--- src/rtl/fetch_pkg.sv ---
// Shared types and helpers for the instruction fetch unit.
//   fetch_state_e : controller state (RUN / FAULT)
//   fetch_entry_t : one buffered {pc, instr} pair
//   INSTR_BYTES   : PC increment per fetched instruction
package fetch_pkg;

  localparam int unsigned INSTR_BYTES = 4;

  typedef enum logic [0:0] {
    FETCH_RUN   = 1'b0,
    FETCH_FAULT = 1'b1
  } fetch_state_e;

  typedef struct packed {
    logic [31:0] pc;
    logic [31:0] instr;
  } fetch_entry_t;

  // Word index of pc must lie below the ROM depth.
  function automatic logic pc_in_range(input logic [31:0] pc,
                                       input logic [31:0] mem_words);
    return ({2'b00, pc[31:2]} < mem_words);
  endfunction

  function automatic logic word_aligned(input logic [1:0] addr_lsbs);
    return (addr_lsbs == 2'b00);
  endfunction

endpackage

--- src/rtl/fetch_skid_buf.sv ---
// Two-entry in-order buffer of fetch entries between fetch and decode.
//   clk, rst_n   : clock, asynchronous active-low reset
//   flush_i      : discard all entries (wins over push/pop)
//   push_i       : append push_data_i (ignored when full without a pop)
//   push_data_i  : entry to append
//   pop_i        : remove head (ignored when empty)
//   head_o       : current head entry (holds last value when empty)
//   count_o      : number of valid entries, 0..2
module fetch_skid_buf
  import fetch_pkg::*;
(
  input  logic         clk,
  input  logic         rst_n,
  input  logic         flush_i,
  input  logic         push_i,
  input  fetch_entry_t push_data_i,
  input  logic         pop_i,
  output fetch_entry_t head_o,
  output logic [1:0]   count_o
);

  // Entry 0 is always the head; entry 1 is the slot behind it.
  fetch_entry_t e0_q, e0_d;
  fetch_entry_t e1_q, e1_d;
  logic [1:0]   cnt_q, cnt_d;
  logic         do_pop, do_push;

  always_comb begin
    e0_d    = e0_q;
    e1_d    = e1_q;
    cnt_d   = cnt_q;
    do_pop  = pop_i && (cnt_q != 2'd0);
    do_push = push_i && ((cnt_q != 2'd2) || do_pop);

    if (flush_i) begin
      cnt_d = '0;
    end else begin
      case (cnt_q)
        2'd0: begin
          if (do_push) begin
            e0_d  = push_data_i;
            cnt_d = 2'd1;
          end
        end
        2'd1: begin
          if (do_push && do_pop) begin
            e0_d = push_data_i;
          end else if (do_push) begin
            e1_d  = push_data_i;
            cnt_d = 2'd2;
          end else if (do_pop) begin
            cnt_d = 2'd0;
          end
        end
        2'd2: begin
          // Pop shifts the second entry forward; a simultaneous push refills it.
          if (do_pop) begin
            e0_d = e1_q;
            if (do_push) begin
              e1_d = push_data_i;
            end else begin
              cnt_d = 2'd1;
            end
          end
        end
        default: cnt_d = '0;
      endcase
    end
  end

  always_ff @(posedge clk or negedge rst_n) begin
    if (!rst_n) begin
      e0_q  <= '0;
      e1_q  <= '0;
      cnt_q <= '0;
    end else begin
      e0_q  <= e0_d;
      e1_q  <= e1_d;
      cnt_q <= cnt_d;
    end
  end

  assign head_o  = e0_q;
  assign count_o = cnt_q;

endmodule

--- src/rtl/instr_fetch_unit.sv ---
// Fetch-stage controller: owns the PC, addresses the combinational ROM,
// buffers {pc, instr} pairs for decode and handles redirects and faults.
//   clk, rst_n      : clock, asynchronous active-low reset
//   fetch_en        : allow new fetches (buffer drains regardless)
//   imem_addr       : ROM byte address (= pc register)
//   imem_rdata      : ROM data for imem_addr, same cycle
//   redirect_valid  : load redirect_pc this cycle, flushing the buffer
//   redirect_pc     : redirect target byte address
//   out_valid/ready : decode handshake for the buffer head
//   out_pc/instr    : head entry
//   fault, fault_pc : sticky fetch fault and offending address
module instr_fetch_unit
  import fetch_pkg::*;
#(
  parameter logic [31:0] RESET_PC  = 32'h0000_0000,
  parameter int unsigned MEM_WORDS = 1024,
  parameter int unsigned BUF_DEPTH = 2
) (
  input  logic        clk,
  input  logic        rst_n,
  input  logic        fetch_en,
  output logic [31:0] imem_addr,
  input  logic [31:0] imem_rdata,
  input  logic        redirect_valid,
  input  logic [31:0] redirect_pc,
  output logic        out_valid,
  input  logic        out_ready,
  output logic [31:0] out_pc,
  output logic [31:0] out_instr,
  output logic        fault,
  output logic [31:0] fault_pc
);

  localparam logic [31:0] MEM_WORDS_W = 32'(MEM_WORDS);
  localparam logic [1:0]  DEPTH_Q     = 2'(BUF_DEPTH);

  fetch_state_e state_q, state_d;
  logic [31:0]  pc_q, pc_d;
  logic [31:0]  fault_pc_q, fault_pc_d;

  logic         pop, push, flush;
  fetch_entry_t push_data, head;
  logic [1:0]   count;

  assign out_valid = (count != 2'd0) && (state_q == FETCH_RUN);
  assign pop       = out_valid && out_ready;
  assign push_data = '{pc: pc_q, instr: imem_rdata};

  always_comb begin
    state_d    = state_q;
    pc_d       = pc_q;
    fault_pc_d = fault_pc_q;
    push       = 1'b0;
    flush      = 1'b0;

    if (state_q == FETCH_RUN) begin
      if (redirect_valid) begin
        flush = 1'b1;
        if (word_aligned(redirect_pc[1:0])) begin
          pc_d = redirect_pc;
        end else begin
          state_d    = FETCH_FAULT;
          fault_pc_d = redirect_pc;
        end
      end else if (fetch_en) begin
        if (!pc_in_range(pc_q, MEM_WORDS_W)) begin
          state_d    = FETCH_FAULT;
          fault_pc_d = pc_q;
          flush      = 1'b1;
        end else if ((count < DEPTH_Q) || pop) begin
          push = 1'b1;
          pc_d = pc_q + 32'(INSTR_BYTES);
        end
      end
    end
  end

  always_ff @(posedge clk or negedge rst_n) begin
    if (!rst_n) begin
      state_q    <= FETCH_RUN;
      pc_q       <= RESET_PC;
      fault_pc_q <= '0;
    end else begin
      state_q    <= state_d;
      pc_q       <= pc_d;
      fault_pc_q <= fault_pc_d;
    end
  end

  fetch_skid_buf u_buf (
    .clk         (clk),
    .rst_n       (rst_n),
    .flush_i     (flush),
    .push_i      (push),
    .push_data_i (push_data),
    .pop_i       (pop),
    .head_o      (head),
    .count_o     (count)
  );

  assign imem_addr = pc_q;
  assign out_pc    = head.pc;
  assign out_instr = head.instr;
  assign fault     = (state_q == FETCH_FAULT);
  assign fault_pc  = fault_pc_q;

endmodule
--- config.mk ---
export PLATFORM = asap7
export DESIGN_NAME = instr_fetch_unit
export DESIGN_NICKNAME = d
export VERILOG_FILES = /design/src/rtl/fetch_pkg.sv /design/src/rtl/fetch_skid_buf.sv /design/src/rtl/instr_fetch_unit.sv
export SDC_FILE = /design/constraint.sdc
export NUM_CORES = 1
export LEC_CHECK = 0
export ABC_AREA = 0
export BUFFER_PORTS_ARGS = -buffer_cell BUFx2_ASAP7_75t_R
export CAP_MARGIN = 0
export CORE_MARGIN = 0.5
export CORE_UTILIZATION = 57
export CORNER = TC
export CTS_BUF_LIST = BUFx8_ASAP7_75t_R BUFx16f_ASAP7_75t_R
export CTS_CLUSTER_SIZE = 28
export DETAILED_ROUTE_END_ITERATION = 10
export GPL_ROUTABILITY_DRIVEN = 0
export GPL_TIMING_DRIVEN = 0
export PLACE_DENSITY = 0.8
export REMOVE_ABC_BUFFERS = 1
export SETUP_SLACK_MARGIN = 2.0
export SYNTH_ARGS = -nofsm -noshare
export SYNTH_HDL_FRONTEND = slang
export SYNTH_SLANG_ARGS = --single-unit
--- constraint.sdc ---
# times in ps, capacitances in fF
create_clock -name clk -period 410 [get_ports clk]
set_input_delay 61.5 -clock clk [delete_from_list [all_inputs] [get_ports clk]]
set_output_delay 61.5 -clock clk [all_outputs]
set_load 1 [all_outputs]
# Word-level counts from Yosys, hierarchy flattened
# Index checks and enable logic that the tools add are counted.
[totals]
reg_bits = 195
latchBits = 0
ramBits = 0
mem_bits_ro = 0
in_bits = 69
out_inout_bits = 130
word_cells = 85
n_memories = 0
[op_classes]
add_sub_neg = 1
n_mul = 0
n_div = 0
order_cmp = 2
eq_ne = 15
shift = 0
muxes = 37
bitwise = 2
reduce_logical = 20
[op_table]
columns = ["cell", "count"]
rows = [
  ["$mux 64", 6],
  ["$mux 32", 9],
  ["$pmux 64 s3", 1],
  ["$pmux 64 s2", 1],
  ["$add 32x3->32 const B", 1],
  ["$lt 30x11->1 const B", 1],
  ["$reduce_and 5->1", 3],
  ["$mux 2", 7],
  ["$mux 1", 12],
  ["$reduce_bool 2->1", 5],
  ["$ne 2x1->1 const B", 4],
  ["$ne 2x2->1 const B", 4],
  ["$reduce_and 4->1", 2],
  ["$ne 3x2->1 const B", 2],
  ["$ne 3x3->1 const B", 2],
  ["$pmux 2 s3", 1],
  ["$logic_and 1x1->1", 5],
  ["$logic_not 2->1", 2],
  ["$ne 4x2->1 const B", 1],
  ["$reduce_bool 3->1", 1],
  ["$eq 2x1->1 const B", 1],
  ["$eq 2x2->1 const B", 1],
  ["$logic_or 1x1->1", 2],
  ["$lt 2x2->1 const B", 1],
  ["$not 1->1", 2],
]

# Logic depth before layout (Yosys ltp)
# Gate-level depths: netlist of the first run.
[logic_depth]
depth_word = 14
mapped_depth = 9
ltp_nobuf = 6

# Modules after synthesis
# From an unflattened synthesis of the first run, not the netlist that was laid out.
[unflattened]
cells_unflattened = 1188
hier_area_um2 = 172.540
[by_module_without_submodules]
columns = ["module", "n_inst", "cells_each", "area_each_um2", "seq_area_each_um2"]
rows = [
  ["fetch_skid_buf", 1, 748, 112.485, 49.280],
  ["instr_fetch_unit", 1, 440, 60.055, 24.640],
]

# Worst setup path before layout of the first run
# OpenSTA, ideal clock, no wires.
[synth_path]
path_kind = "register to register"
start = "register pc_q[2] (netlist: imem_addr[2])"
end = "register pc_q[17] (netlist: imem_addr[17])"
arrival_ps = 327.3
setup_slack_ps = 57.3
path_stages_with_launch = 7
path_cell_list = "DFFASRHQNx1 -> OR4x2 -> OR4x2 -> OR5x1 -> OR3x1 -> OA211x2 -> AOI21x1"
[synth_between]
elab_chain_cells = 5
elab_cells_between_ends = 8
[synth_rtl]
columns = ["element", "line", "text"]
rows = [
  ["from (decl)", "instr_fetch_unit.sv:38", "logic [31:0] pc_q, pc_d;"],
  ["from (signal assigned)", "instr_fetch_unit.sv:85", "pc_q <= pc_d;"],
  ["$add 32x3->32", "instr_fetch_unit.sv:72", "pc_d = pc_q + 32'(INSTR_BYTES);"],
  ["$mux 32", "instr_fetch_unit.sv:70", "end else if ((count < DEPTH_Q) || pop) begin"],
  ["$mux 32", "instr_fetch_unit.sv:66", "if (!pc_in_range(pc_q, MEM_WORDS_W)) begin"],
  ["$mux 32", "instr_fetch_unit.sv:65", "end else if (fetch_en) begin"],
  ["$mux 32", "instr_fetch_unit.sv:57", "if (redirect_valid) begin"],
]
# Parallel ways exist; a longest one is shown, timed or not. The select of a mux whose other input is x is not followed.
# A chain may end at the register's enable or synchronous reset.

# Worst setup path in the final report of the first run
[layout_path]
start = "input port redirect_valid"
end = "register u_buf.e1_q[10] (netlist bit)"
[layout_between]
elab_chain_cells = 6
elab_cells_between_ends = 13
[layout_rtl]
columns = ["element", "line", "text"]
rows = [
  ["from (decl)", "instr_fetch_unit.sv:24", "input logic redirect_valid,"],
  ["$mux 1", "instr_fetch_unit.sv:57", ""],
  ["$mux 1", "instr_fetch_unit.sv:56", "if (state_q == FETCH_RUN) begin"],
  ["$logic_and 1x1->1", "fetch_skid_buf.sv:33", "do_push = push_i && ((cnt_q != 2'd2) || do_pop);"],
  ["$mux 64 or $logic_and 1x1->1 (tied branches)", "--", ""],
  ["$mux 64, or another cell as far along", "--", ""],
  ["$pmux 64 s2 or $reduce_and 4->1 (tied branches)", "--", ""],
  ["to (signal assigned)", "fetch_skid_buf.sv:74", "e1_q <= '0;"],
  ["to (signal assigned)", "fetch_skid_buf.sv:78", "e1_q <= e1_d;"],
  ["to (decl)", "fetch_skid_buf.sv:24", "fetch_entry_t e1_q, e1_d;"],
]
# Parallel ways exist; a longest one is shown, timed or not. The select of a mux whose other input is x is not followed.

==> flow_metrics.env, run 1 <==
export IMPL_run_status="finished, final reports clean"
export IMPL_routed_wire_length_per_instance_um=2.13
export IMPL_number_of_global_route_vias_before_repair=9572
export IMPL_final_net_count=1413
export IMPL_slowest_stage="BUFx24_ASAP7_75t_R"
export IMPL_worst_min_path_class="input port to flip-flop"
export IMPL_wire_length_of_the_first_global_routing_pass_mm=4.85
export IMPL_total_power_uw=1340
export IMPL_fin_cells=1471
export IMPL_dpl_instance_area_sq_um=170
export IMPL_chipWidth_um=16.9
export IMPL_first_pass_iters=3
export IMPL_critPathMaxFanout=45
export IMPL_via_count=10900
export IMPL_rows=58
export IMPL_cts_sink_count=195
export IMPL_ys_top_cells_by_area="DFFASRHQNx1_ASAP7_75t_R, NAND2x1_ASAP7_75t_R, OA211x2_ASAP7_75t_R"
export IMPL_cts_root_buf="BUFx8_ASAP7_75t_R"
export IMPL_kind_of_launch_point_of_the_worst_setup_path="input port"
export IMPL_synth_sequential_area_ratio=0.513
export IMPL_m4_length_um=449
export IMPL_design_die_area_sq_um=286
export IMPL_finalClockSkew_ps=7.60
export IMPL_power_density_cell_area_nw_per_um2=7570
export IMPL_drt_total_wl_mm=3.14
export IMPL_gr_usage_all_layers=0.132
export IMPL_critPathCaptureType="flip-flop"
export IMPL_synth_area_sq_um=144
export IMPL_slew_viol_final=0
export IMPL_die_h_um=16.9
export IMPL_synthesis_yosys_warnings=1
export IMPL_worstSetupPathType="input port to flip-flop"
export IMPL_io_count=199
export IMPL_ctsHtreeMaxLevel=4
export IMPL_critical_path_most_common_cell="BUFx10_ASAP7_75t_R"
export IMPL_final_min_clock_period_ps=409
export IMPL_crit_path_cell_trace="BUFx4f -> BUFx24 -> INVx3 -> AND4x1 -> AND3x2 -> OAI21x1 -> BUFx10 -> BUFx6f -> BUFx10 -> NAND2x1 -> OA21x2"
export IMPL_rsz_0062_raised_after_global_routing="yes"
export IMPL_clock_latency_on_the_worst_skew_pair_ps=80
export IMPL_finalHoldViolCount=0
export IMPL_cts_tree="built"
export IMPL_fp_coreArea_sq_um=248
export IMPL_postLayoutCellArea_sq_um=178
export IMPL_p_leak_uw=0.145
export IMPL_dp_cells=1435
export IMPL_largest_net_degree_at_the_start_of_global_routing=76
export IMPL_dr_first_iter_drc_count=219
export IMPL_post_synth_inst_count=981
export IMPL_place_detailed_hpwl_mm=2.09
export IMPL_routedLengthm2_mm=1.04
export IMPL_route_m3_wl_mm=1.55
export IMPL_placement_io_buffers=198
export IMPL_crit_path_largest_cell_delay_ps=49
export IMPL_cp_data_arrival_time_ps=462
export IMPL_start_util=0.582
export IMPL_synth_largest_area_cell="DFFASRHQNx1_ASAP7_75t_R"
export IMPL_final_critical_path_share_of_the_clock_period=0.998
export IMPL_register_bit_total_from_synthesis=195
export IMPL_clock_tree_buffer_depth=2
export IMPL_antenna_left=0
export IMPL_yosys_cell_types_count=31
export IMPL_clkSlewWorstSetupHoldPaths_ps=17
export IMPL_vias_per_cell=7.38
export IMPL_max_clock_freq_ghz=2.44
export IMPL_syn2layout_area_growth_pct=23.3
export IMPL_fraction_of_final_layout_cells_sized_beyond_drive_strength_1=0.300
export IMPL_max_slew_margin=0.406
export IMPL_cp_required_ps=463
export IMPL_timing_worst_slew_pin_value_ps=190
export IMPL_n_antenna_cell=0
export IMPL_report_final_setup_viol=0
export IMPL_fin_hold_ws_ps=6.29
export IMPL_post_synth_cell_area_avg_sq_um=0.147
export IMPL_worst_ir_drop_vdd_uv=4180
export IMPL_max_capacitance_violation_count=0
export IMPL_grt_remaining_overflow=0
export IMPL_area_share_of_the_largest_cell_type_after_synthesis=0.513
export IMPL_number_of_cts_inserted_buffers=17
export IMPL_route_detailed_drc=0
[placed cells by master (no fill, tap or decap), types with 11 or more instances in the layout]
| cell | count |
|---|---|
| BUFx2_ASAP7_75t_R | 198 |
| DFFASRHQNx1_ASAP7_75t_R | 195 |
| TIEHIx1_ASAP7_75t_R | 195 |
| INVx1_ASAP7_75t_R | 132 |
| NAND2x1_ASAP7_75t_R | 116 |
| NOR2x1_ASAP7_75t_R | 68 |
| OA211x2_ASAP7_75t_R | 67 |
| AO21x1_ASAP7_75t_R | 62 |
| OA21x2_ASAP7_75t_R | 61 |
| AND3x1_ASAP7_75t_R | 36 |
| AOI21x1_ASAP7_75t_R | 36 |
| AO32x1_ASAP7_75t_R | 35 |
| AOI22x1_ASAP7_75t_R | 33 |
| BUFx16f_ASAP7_75t_R | 20 |
| BUFx6f_ASAP7_75t_R | 11 |
[area by class of cell]
class,instances,area [sq um]
repair buffers,226,20.3
flip-flops and latches,195,73.9
multi-input cells,577,58.9
well taps,116,3.38
inverters,132,5.80
clock buffers,18,5.48
tie cells,195,8.53
fillers,1290,70.1
clock inverters,12,1.43
[cell usage after synthesis (all sizes together)]
cell,number
NAND2,116
NOR2,68
BUF,77
OAI21,7
INV,132
AOI21,36
DFFASRHQN,195
OR3,11
OA211,67
AND3,38
AO22,6
OR4,7
AO32,35
NAND3,3
TIEHI,1
OR2,3
OA22,2
AND2,6
AND4,9
AOI22,33
XNOR2,1
AO21,63
OA21,61
OR5,2
AND5,2
[cell families (layout without fill, tap and decap cells)]
kind of cell    count (synthesis)  in the layout  share of synthesized area
simple gates                  265            265                      0.166
other cells                     1            195                   0.000303
compound gates                310            311                      0.240
buf+inv                       209            388                     0.0804
xor+xnor                        1              1                    0.00111
flops                         195            195                      0.513
[final timing paths]
check                                  from               end  slack (ps)  depth (start not counted)
max                          redirect_valid    u_buf.e1_q[10]         0.7                         11
min                          imem_rdata[28]    u_buf.e1_q[28]           6                          2
max reg2reg                u_buf.count_o[1]    u_buf.e1_q[10]           6                          9
min reg2reg                u_buf.head_o[29]  u_buf.head_o[29]          56                          1
max in group asynchronous             rst_n    u_buf.e1_q[55]         271                          4
min in group asynchronous             rst_n    u_buf.e1_q[21]          14                          3
[metrics by stage]
| step | TNS [ps] | setup slack [ps] | util |
|---|---|---|---|
| after detailed placement | -20086 | -165 | 0.686 |
| after global routing | 0 | 1.31 | 0.717 |
| final | 0 | 0.715 | 0.717 |
| after CTS | 0 | 3.14 | 0.715 |
| after global placement | -67348 | -557 | 0.665 |
| after floorplan | -26526 | -386 | - |
[flip-flops by register name, summed over array words and instances (netlist names)]
signal         count
fault              1
imem_addr         32
u_buf.head_o      64
u_buf.count_o      2
u_buf.e1_q        64
fault_pc          32
[power by group]
part           internal, uW  total (uW)  switching (uW)
clock                   297         529             232
sequential              525         562            37.1
combinational           116         254             138
[worst max-delay path: cells and delay by family]
kind                   cells  cell delay, ps
buffers and inverters      6             220
and+or+nand+nor            3              98
AOI/OAI and AO/OA          2              51
[metal layers]
metal | vias to the layer above | part of all wire | GRT usage
M6 | 2 | 0 | 0
M2 | 5971 | 0.33 | 0.319
M3 | 902 | 0.49 | 0.263
M5 | 2 | 0.031 | 0.0340
M4 | 127 | 0.14 | 0.0363
M1 | 3859 | - | -
M7 | - | 0.00032 | 0.000803
[what timing repair did]
action | 4_1_cts | 5_1_grt
endpoints found under the hold margin | 54 | 2
pin swaps | 0 | 2
endpoints found under the setup margin | 150 | 53
hold buffers | 1 | 1
cloned | 0 | 1
resized for setup | 6 | 3
setup buffers | 1 | 2
No activity file was read; power rests on OpenSTA's default activity.
==> run 2, diff against run 1 <==
Settings changed: CORE_UTILIZATION 57 to 58, SYNTH_HIERARCHICAL set to 1, SYNTH_MINIMUM_KEEP_SIZE set to 0.
==> flow_metrics.env, run 2 <==
export IMPL_dr_first_iter_drc_count=415
export IMPL_drt_total_wl_mm=4.27
export IMPL_place_detailed_hpwl_mm=2.62
export IMPL_antenna_left=0
export IMPL_vias_per_cell=7.95
export IMPL_grt_remaining_overflow=0
export IMPL_synth_sequential_area_ratio=0.428
export IMPL_critPathCaptureType="flip-flop"
export IMPL_run_status="finished, final reports clean"
export IMPL_fraction_of_final_layout_cells_sized_beyond_drive_strength_1=0.399
export IMPL_layout_cells_most_common="BUFx2_ASAP7_75t_R"
export IMPL_ys_top_cells_by_area="DFFASRHQNx1_ASAP7_75t_R, OA21x2_ASAP7_75t_R, AO211x2_ASAP7_75t_R"
export IMPL_cell_with_the_most_instances_after_synthesis="INVx1_ASAP7_75t_R"
export IMPL_rows=63
export IMPL_wire_length_of_the_first_global_routing_pass_mm=6.58
export IMPL_final_net_count=1659
export IMPL_timing_setup_tns_ps=0
export IMPL_chipWidth_um=18.2
export IMPL_clock_latency_on_the_worst_skew_pair_ps=81
export IMPL_io_count=199
export IMPL_routed_wire_length_per_instance_um=2.47
export IMPL_sequential_cell_area_in_the_final_layout_sq_um=73.9
export IMPL_placement_io_buffers=198
export IMPL_post_synth_inst_count=1188
export IMPL_final_critical_path_share_of_the_clock_period=0.972
export IMPL_final_cell_mix="BUFx2_ASAP7_75t_R, INVx1_ASAP7_75t_R, DFFASRHQNx1_ASAP7_75t_R, TIEHIx1_ASAP7_75t_R, OA21x2_ASAP7_75t_R"
export IMPL_finalHoldViolCount=0
export IMPL_post_synth_cell_area_avg_sq_um=0.145
export IMPL_cts_root_buf="BUFx8_ASAP7_75t_R"
export IMPL_area_of_the_multi_input_gates_sq_um=80.1
export IMPL_design_die_area_sq_um=333
export IMPL_cts_tree="built"
export IMPL_worst_ir_drop_vdd_uv=3660
export IMPL_clkSlewWorstSetupHoldPaths_ps=19
export IMPL_synthesis_yosys_warnings=33
export IMPL_slew_viol_final=0
export IMPL_n_antenna_cell=0
export IMPL_finalClockSkew_ps=7.83
export IMPL_worstSetupPathType="flip-flop to flip-flop"
export IMPL_route_detailed_drc=0
export IMPL_synth_area_sq_um=173
export IMPL_syn2layout_area_growth_pct=23.4
export IMPL_die_h_um=18.2
export IMPL_rsz_0062_raised_after_global_routing="no"
export IMPL_first_pass_iters=7
export IMPL_power_density_cell_area_nw_per_um2=4680
export IMPL_total_power_uw=997
export IMPL_register_bit_total_from_synthesis=195
export IMPL_cp_required_ps=469
export IMPL_fp_coreArea_sq_um=292
export IMPL_p_leak_uw=0.202
export IMPL_yosys_top_cells_count="INVx1_ASAP7_75t_R, DFFASRHQNx1_ASAP7_75t_R, OA21x2_ASAP7_75t_R, AO21x1_ASAP7_75t_R, OR3x1_ASAP7_75t_R"
export IMPL_cp_data_arrival_time_ps=458
export IMPL_asr_flop_ratio_synth=1.00
export IMPL_critPathMaxFanout=18
export IMPL_final_min_clock_period_ps=398
export IMPL_cts_sink_count=195
export IMPL_worst_min_path_class="input port to flip-flop"
export IMPL_max_capacitance_violation_count=0
export IMPL_kind_of_launch_point_of_the_worst_setup_path="flip-flop"
export IMPL_start_util=0.591
export IMPL_place_ws_ps=-346
export IMPL_setup_ws_final_ps=11.6
export IMPL_clock_tree_buffer_depth=2
export IMPL_number_of_cts_inserted_buffers=17
export IMPL_n_fill_cell=1455
export IMPL_gr_usage_all_layers=0.153
export IMPL_max_slew_margin=0.230
export IMPL_fin_hold_ws_ps=3.68
export IMPL_via_count=13700
export IMPL_yosys_most_used_dff="DFFASRHQNx1_ASAP7_75t_R"
export IMPL_report_final_setup_viol=0
export IMPL_number_of_global_route_vias_before_repair=12200
export IMPL_area_share_of_the_largest_cell_type_after_synthesis=0.428
export IMPL_timing_worst_slew_pin_value_ps=247
export IMPL_synth_largest_area_cell="DFFASRHQNx1_ASAP7_75t_R"
export IMPL_ctsHtreeMaxLevel=4
export IMPL_largest_net_degree_at_the_start_of_global_routing=80
export IMPL_yosys_cell_types_count=40
export IMPL_max_clock_freq_ghz=2.51
## run 2: cell types whose count changed after synthesis, moves of 51 or more
| cell | delta |
|---|---|
| INVx1_ASAP7_75t_R | +66 |
| AO211x2_ASAP7_75t_R | +64 |
| OR3x1_ASAP7_75t_R | +69 |
| NAND2x1_ASAP7_75t_R | -84 |
| NOR2x1_ASAP7_75t_R | -51 |
| OA211x2_ASAP7_75t_R | -58 |
| AO221x1_ASAP7_75t_R | +64 |
| OA21x2_ASAP7_75t_R | +124 |
## run 2: cells by family (layout without fill, tap and decap cells)
group,after synthesis,after routing,share of synthesized area
buf+inv,318,535,0.113
flops,195,195,0.428
other cells,2,195,0.000507
compound gates,481,483,0.354
simple gates,192,195,0.104
## run 2: worst paths after layout
check / from / end / slack, ps / cells past startpoint
max in group asynchronous: rst_n / imem_addr[6] / 267 / 4
worst max register to register: imem_addr[16] / u_buf/head_o[13] / 12 / 11
worst max-delay path: imem_addr[16] / u_buf/head_o[13] / 12 / 11
worst min-delay path: redirect_pc[15] / imem_addr[15] / 4 / 3
worst min register to register: fault_pc[5] / fault_pc[5] / 57 / 1
min in group asynchronous: rst_n / u_buf/e1_q[30] / 13 / 3
## run 2: power by group
part / internal (uW) / switching (uW) / total (uW)
Combinational: 32.4 / 50.7 / 83.3
Clock: 297 / 257 / 553
Sequential: 358 / 2.97 / 361
## run 2: metrics by stage
stage	util	area [sq um]	instances
after detailed placement	0.671	196	1623
after global routing	0.729	213	1729
after floorplan	-	170	1263
after global placement	0.645	188	1587
final	0.729	213	1729
after CTS	0.724	212	1717
## run 2: worst max-delay path, stage by stage (launching register included)
cell	delay, ps
DFFASRHQNx1_ASAP7_75t_R	64
AND4x1_ASAP7_75t_R	37
AND5x2_ASAP7_75t_R	41
AND4x2_ASAP7_75t_R	44
AND2x4_ASAP7_75t_R	26
NAND2x2_ASAP7_75t_R	16
OR2x6_ASAP7_75t_R	31
AOI21x1_ASAP7_75t_R	18
BUFx10_ASAP7_75t_R	28
BUFx12f_ASAP7_75t_R	20
BUFx12f_ASAP7_75t_R	22
OA21x2_ASAP7_75t_R	21
## run 2: routing by layer
layer	share of wire	routed length (um)	global-route usage
M6	0	0	0
M7	0	0	0
M4	0.13	553	0.0285
M2	0.33	1430	0.366
M3	0.52	2210	0.327
M5	0.019	80	0.0248
## run 2: what timing repair did
action / 4_1_cts / 5_1_grt
gates cloned: 13 / 3
pin swaps: 9 / 6
hold buffers: 1 / 1
setup endpoints to repair: 149 / 101
endpoints found under the hold margin: 45 / 2
resized for setup: 33 / 12
setup buffers: 48 / 9
## run 2: cell type report
class / instances / share of cell area
Clock buffer: 17 / 0.0249
Clock inverter: 15 / 0.0118
Inverter: 200 / 0.0431
Multi-Input combinational cell: 678 / 0.376
Sequential cell: 195 / 0.347
Tap cell: 126 / 0.0173
Tie cell: 195 / 0.0401
Timing Repair Buffer: 302 / 0.139
Timing Repair inverter: 1 / 0.000274
==> run 3, diff against run 2 <==
Settings changed: CTS_BUF_LIST BUFx8_ASAP7_75t_R BUFx16f_ASAP7_75t_R to unset.
==> flow_metrics.env, run 3 (synthesized netlist as in run 2, its figures left out) <==
export IMPL_report_final_setup_viol=0
export IMPL_chipWidth_um=18.2
export IMPL_m4_length_um=555
export IMPL_power_density_cell_area_nw_per_um2=4200
export IMPL_grtUsagem2=0.364
export IMPL_p_leak_uw=0.200
export IMPL_via_count=13700
export IMPL_final_net_count=1673
export IMPL_dpl_instance_area_sq_um=196
export IMPL_crit_path_cell_trace="AND4x1 -> AND5x2 -> AND4x2 -> AND2x4 -> NAND2x2 -> OR2x6 -> AOI21x1 -> BUFx10 -> BUFx3 -> OA21x2"
export IMPL_route_detailed_drc=0
export IMPL_cp_required_ps=476
export IMPL_final_critical_path_share_of_the_clock_period=0.980
export IMPL_largest_net_degree_at_the_start_of_global_routing=80
export IMPL_number_of_cts_inserted_buffers=17
export IMPL_n_fill_cell=1468
export IMPL_global_route_usage_m4=0.0332
export IMPL_slowest_stage="DFFASRHQNx1_ASAP7_75t_R"
export IMPL_cts_tree="built"
export IMPL_use_m3=0.327
export IMPL_syn2layout_area_growth_pct=22.8
export IMPL_critPathCaptureType="flip-flop"
export IMPL_wire_length_of_the_first_global_routing_pass_mm=6.63
export IMPL_clock_latency_on_the_worst_skew_pair_ps=88
export IMPL_die_h_um=18.2
export IMPL_io_count=199
export IMPL_run_status="finished, final reports clean"
export IMPL_final_cell_mix="BUFx2_ASAP7_75t_R, INVx1_ASAP7_75t_R, DFFASRHQNx1_ASAP7_75t_R, TIEHIx1_ASAP7_75t_R, OA21x2_ASAP7_75t_R"
export IMPL_finalHoldViolCount=0
export IMPL_fraction_of_final_layout_cells_sized_beyond_drive_strength_1=0.403
export IMPL_kind_of_launch_point_of_the_worst_setup_path="flip-flop"
export IMPL_layout_cells_most_common="BUFx2_ASAP7_75t_R"
export IMPL_place_detailed_hpwl_mm=2.62
export IMPL_worstSetupPathType="flip-flop to flip-flop"
export IMPL_routedLengthm2_mm=1.43
export IMPL_start_util=0.591
export IMPL_max_slew_margin=0.237
export IMPL_vias_per_cell=7.88
export IMPL_cp_data_arrival_time_ps=468
export IMPL_cts_root_buf="BUFx4_ASAP7_75t_R"
export IMPL_antenna_left=0
export IMPL_first_pass_iters=5
export IMPL_worst_min_path_class="input port to flip-flop"
export IMPL_clkSlewWorstSetupHoldPaths_ps=22
export IMPL_critPathMaxFanout=16
export IMPL_max_clock_freq_ghz=2.49
export IMPL_gr_usage_all_layers=0.154
export IMPL_finalClockSkew_ps=8.01
export IMPL_routed_wire_length_per_instance_um=2.47
export IMPL_max_capacitance_violation_count=0
export IMPL_placement_io_buffers=198
export IMPL_fin_cells=1743
export IMPL_fp_coreArea_sq_um=292
export IMPL_slew_viol_final=0
export IMPL_number_of_global_route_vias_before_repair=12300
export IMPL_drt_total_wl_mm=4.30
export IMPL_grt_remaining_overflow=0
export IMPL_dp_cells=1623
export IMPL_rows=63
export IMPL_rsz_0062_raised_after_global_routing="no"
export IMPL_crit_path_largest_cell_delay_ps=65
export IMPL_timing_worst_slew_pin_value_ps=244
export IMPL_cp_buffers_inverters=2
export IMPL_cts_sink_count=195
export IMPL_grt_most_used_layer="M2"
export IMPL_worst_ir_drop_vdd_uv=2200
export IMPL_clock_tree_buffer_depth=2
export IMPL_route_m3_wl_mm=2.23
export IMPL_dr_first_iter_drc_count=490
export IMPL_cp_top_family="simple AND/OR/NAND/NOR gates"
export IMPL_postLayoutCellArea_sq_um=212
export IMPL_n_antenna_cell=0
export IMPL_ctsHtreeMaxLevel=4
export IMPL_final_min_clock_period_ps=402
export IMPL_design_die_area_sq_um=333
## run 3: changes by cell type in the layout (fill, tap and decap cells not counted), moves of 2 or more
cell / previous run / this run
BUFx2_ASAP7_75t_R: 198 / 210
BUFx10_ASAP7_75t_R: 9 / 27
BUFx3_ASAP7_75t_R: 54 / 56
BUFx16f_ASAP7_75t_R: 20 / 4
## run 3: metrics by stage
| stage | TNS (ps) | hold slack, ps | total power [uW] | setup slack, ps | utilization |
|---|---|---|---|---|---|
| after global placement | -169260 | 57.5 | 448 | -1243 | 0.645 |
| after detailed placement | -37370 | 58.0 | 450 | -346 | 0.671 |
| after floorplan | -99416 | 40.3 | 408 | -763 | - |
| final | 0 | 8.56 | 890 | 8.15 | 0.725 |
| after global routing | 0 | 3.41 | 910 | 4.01 | 0.725 |
| after CTS | 0 | 6.24 | 889 | 2.73 | 0.722 |
## run 3: final cells by class
class / instances / area [sq um] / area share
timing repair inverter: 1 / 0.0583 / 0.000275
multi-input combinational: 678 / 80.0 / 0.377
tap: 126 / 3.67 / 0.0173
clock buffer: 19 / 3.78 / 0.0178
clock inverter: 13 / 2.41 / 0.0114
tie: 195 / 8.53 / 0.0403
timing repair buffer: 316 / 30.6 / 0.144
sequential: 195 / 73.9 / 0.349
inverter: 200 / 8.95 / 0.0423
## run 3: tightest hold or removal path: stages
cell                 delay (ps)
BUFx2_ASAP7_75t_R            16
AO211x2_ASAP7_75t_R          18
OA21x2_ASAP7_75t_R           15
## run 3: final timing paths
| kind | from | endpoint | slack (ps) | depth (start not counted) |
|---|---|---|---|---|
| worst max-delay path | imem_addr[16] | u_buf/head_o[21] | 8 | 10 |
| worst min-delay path | imem_rdata[30] | u_buf/e1_q[30] | 9 | 3 |
| worst max register to register | imem_addr[16] | u_buf/head_o[21] | 8 | 10 |
| worst min register to register | fault_pc[5] | fault_pc[5] | 57 | 1 |
| max in group asynchronous | rst_n | u_buf/e1_q[56] | 272 | 5 |
| min in group asynchronous | rst_n | imem_addr[29] | 13 | 4 |
## run 3: routing by layer
metal / vias to the layer above / share of wire
M1: 4785 / -
M2: 7496 / 0.33
M3: 1312 / 0.52
M4: 135 / 0.13
M5: 0 / 0.020
M6: 0 / 0
M7: - / 0
## run 3: power by group
group	switching (uW)	internal, uW
clock	234	211
sequential	2.97	356
combinational	51.2	33.8
total	289	601
## run 3: repair_timing
action                                  CTS  global route
setup buffers                            50            10
endpoints found under the setup margin  149            96
gates resized for setup                  32             6
cloned                                   13             2
hold buffers                             14             0
endpoints found under the hold margin    55             0
pin swaps                                 7             5
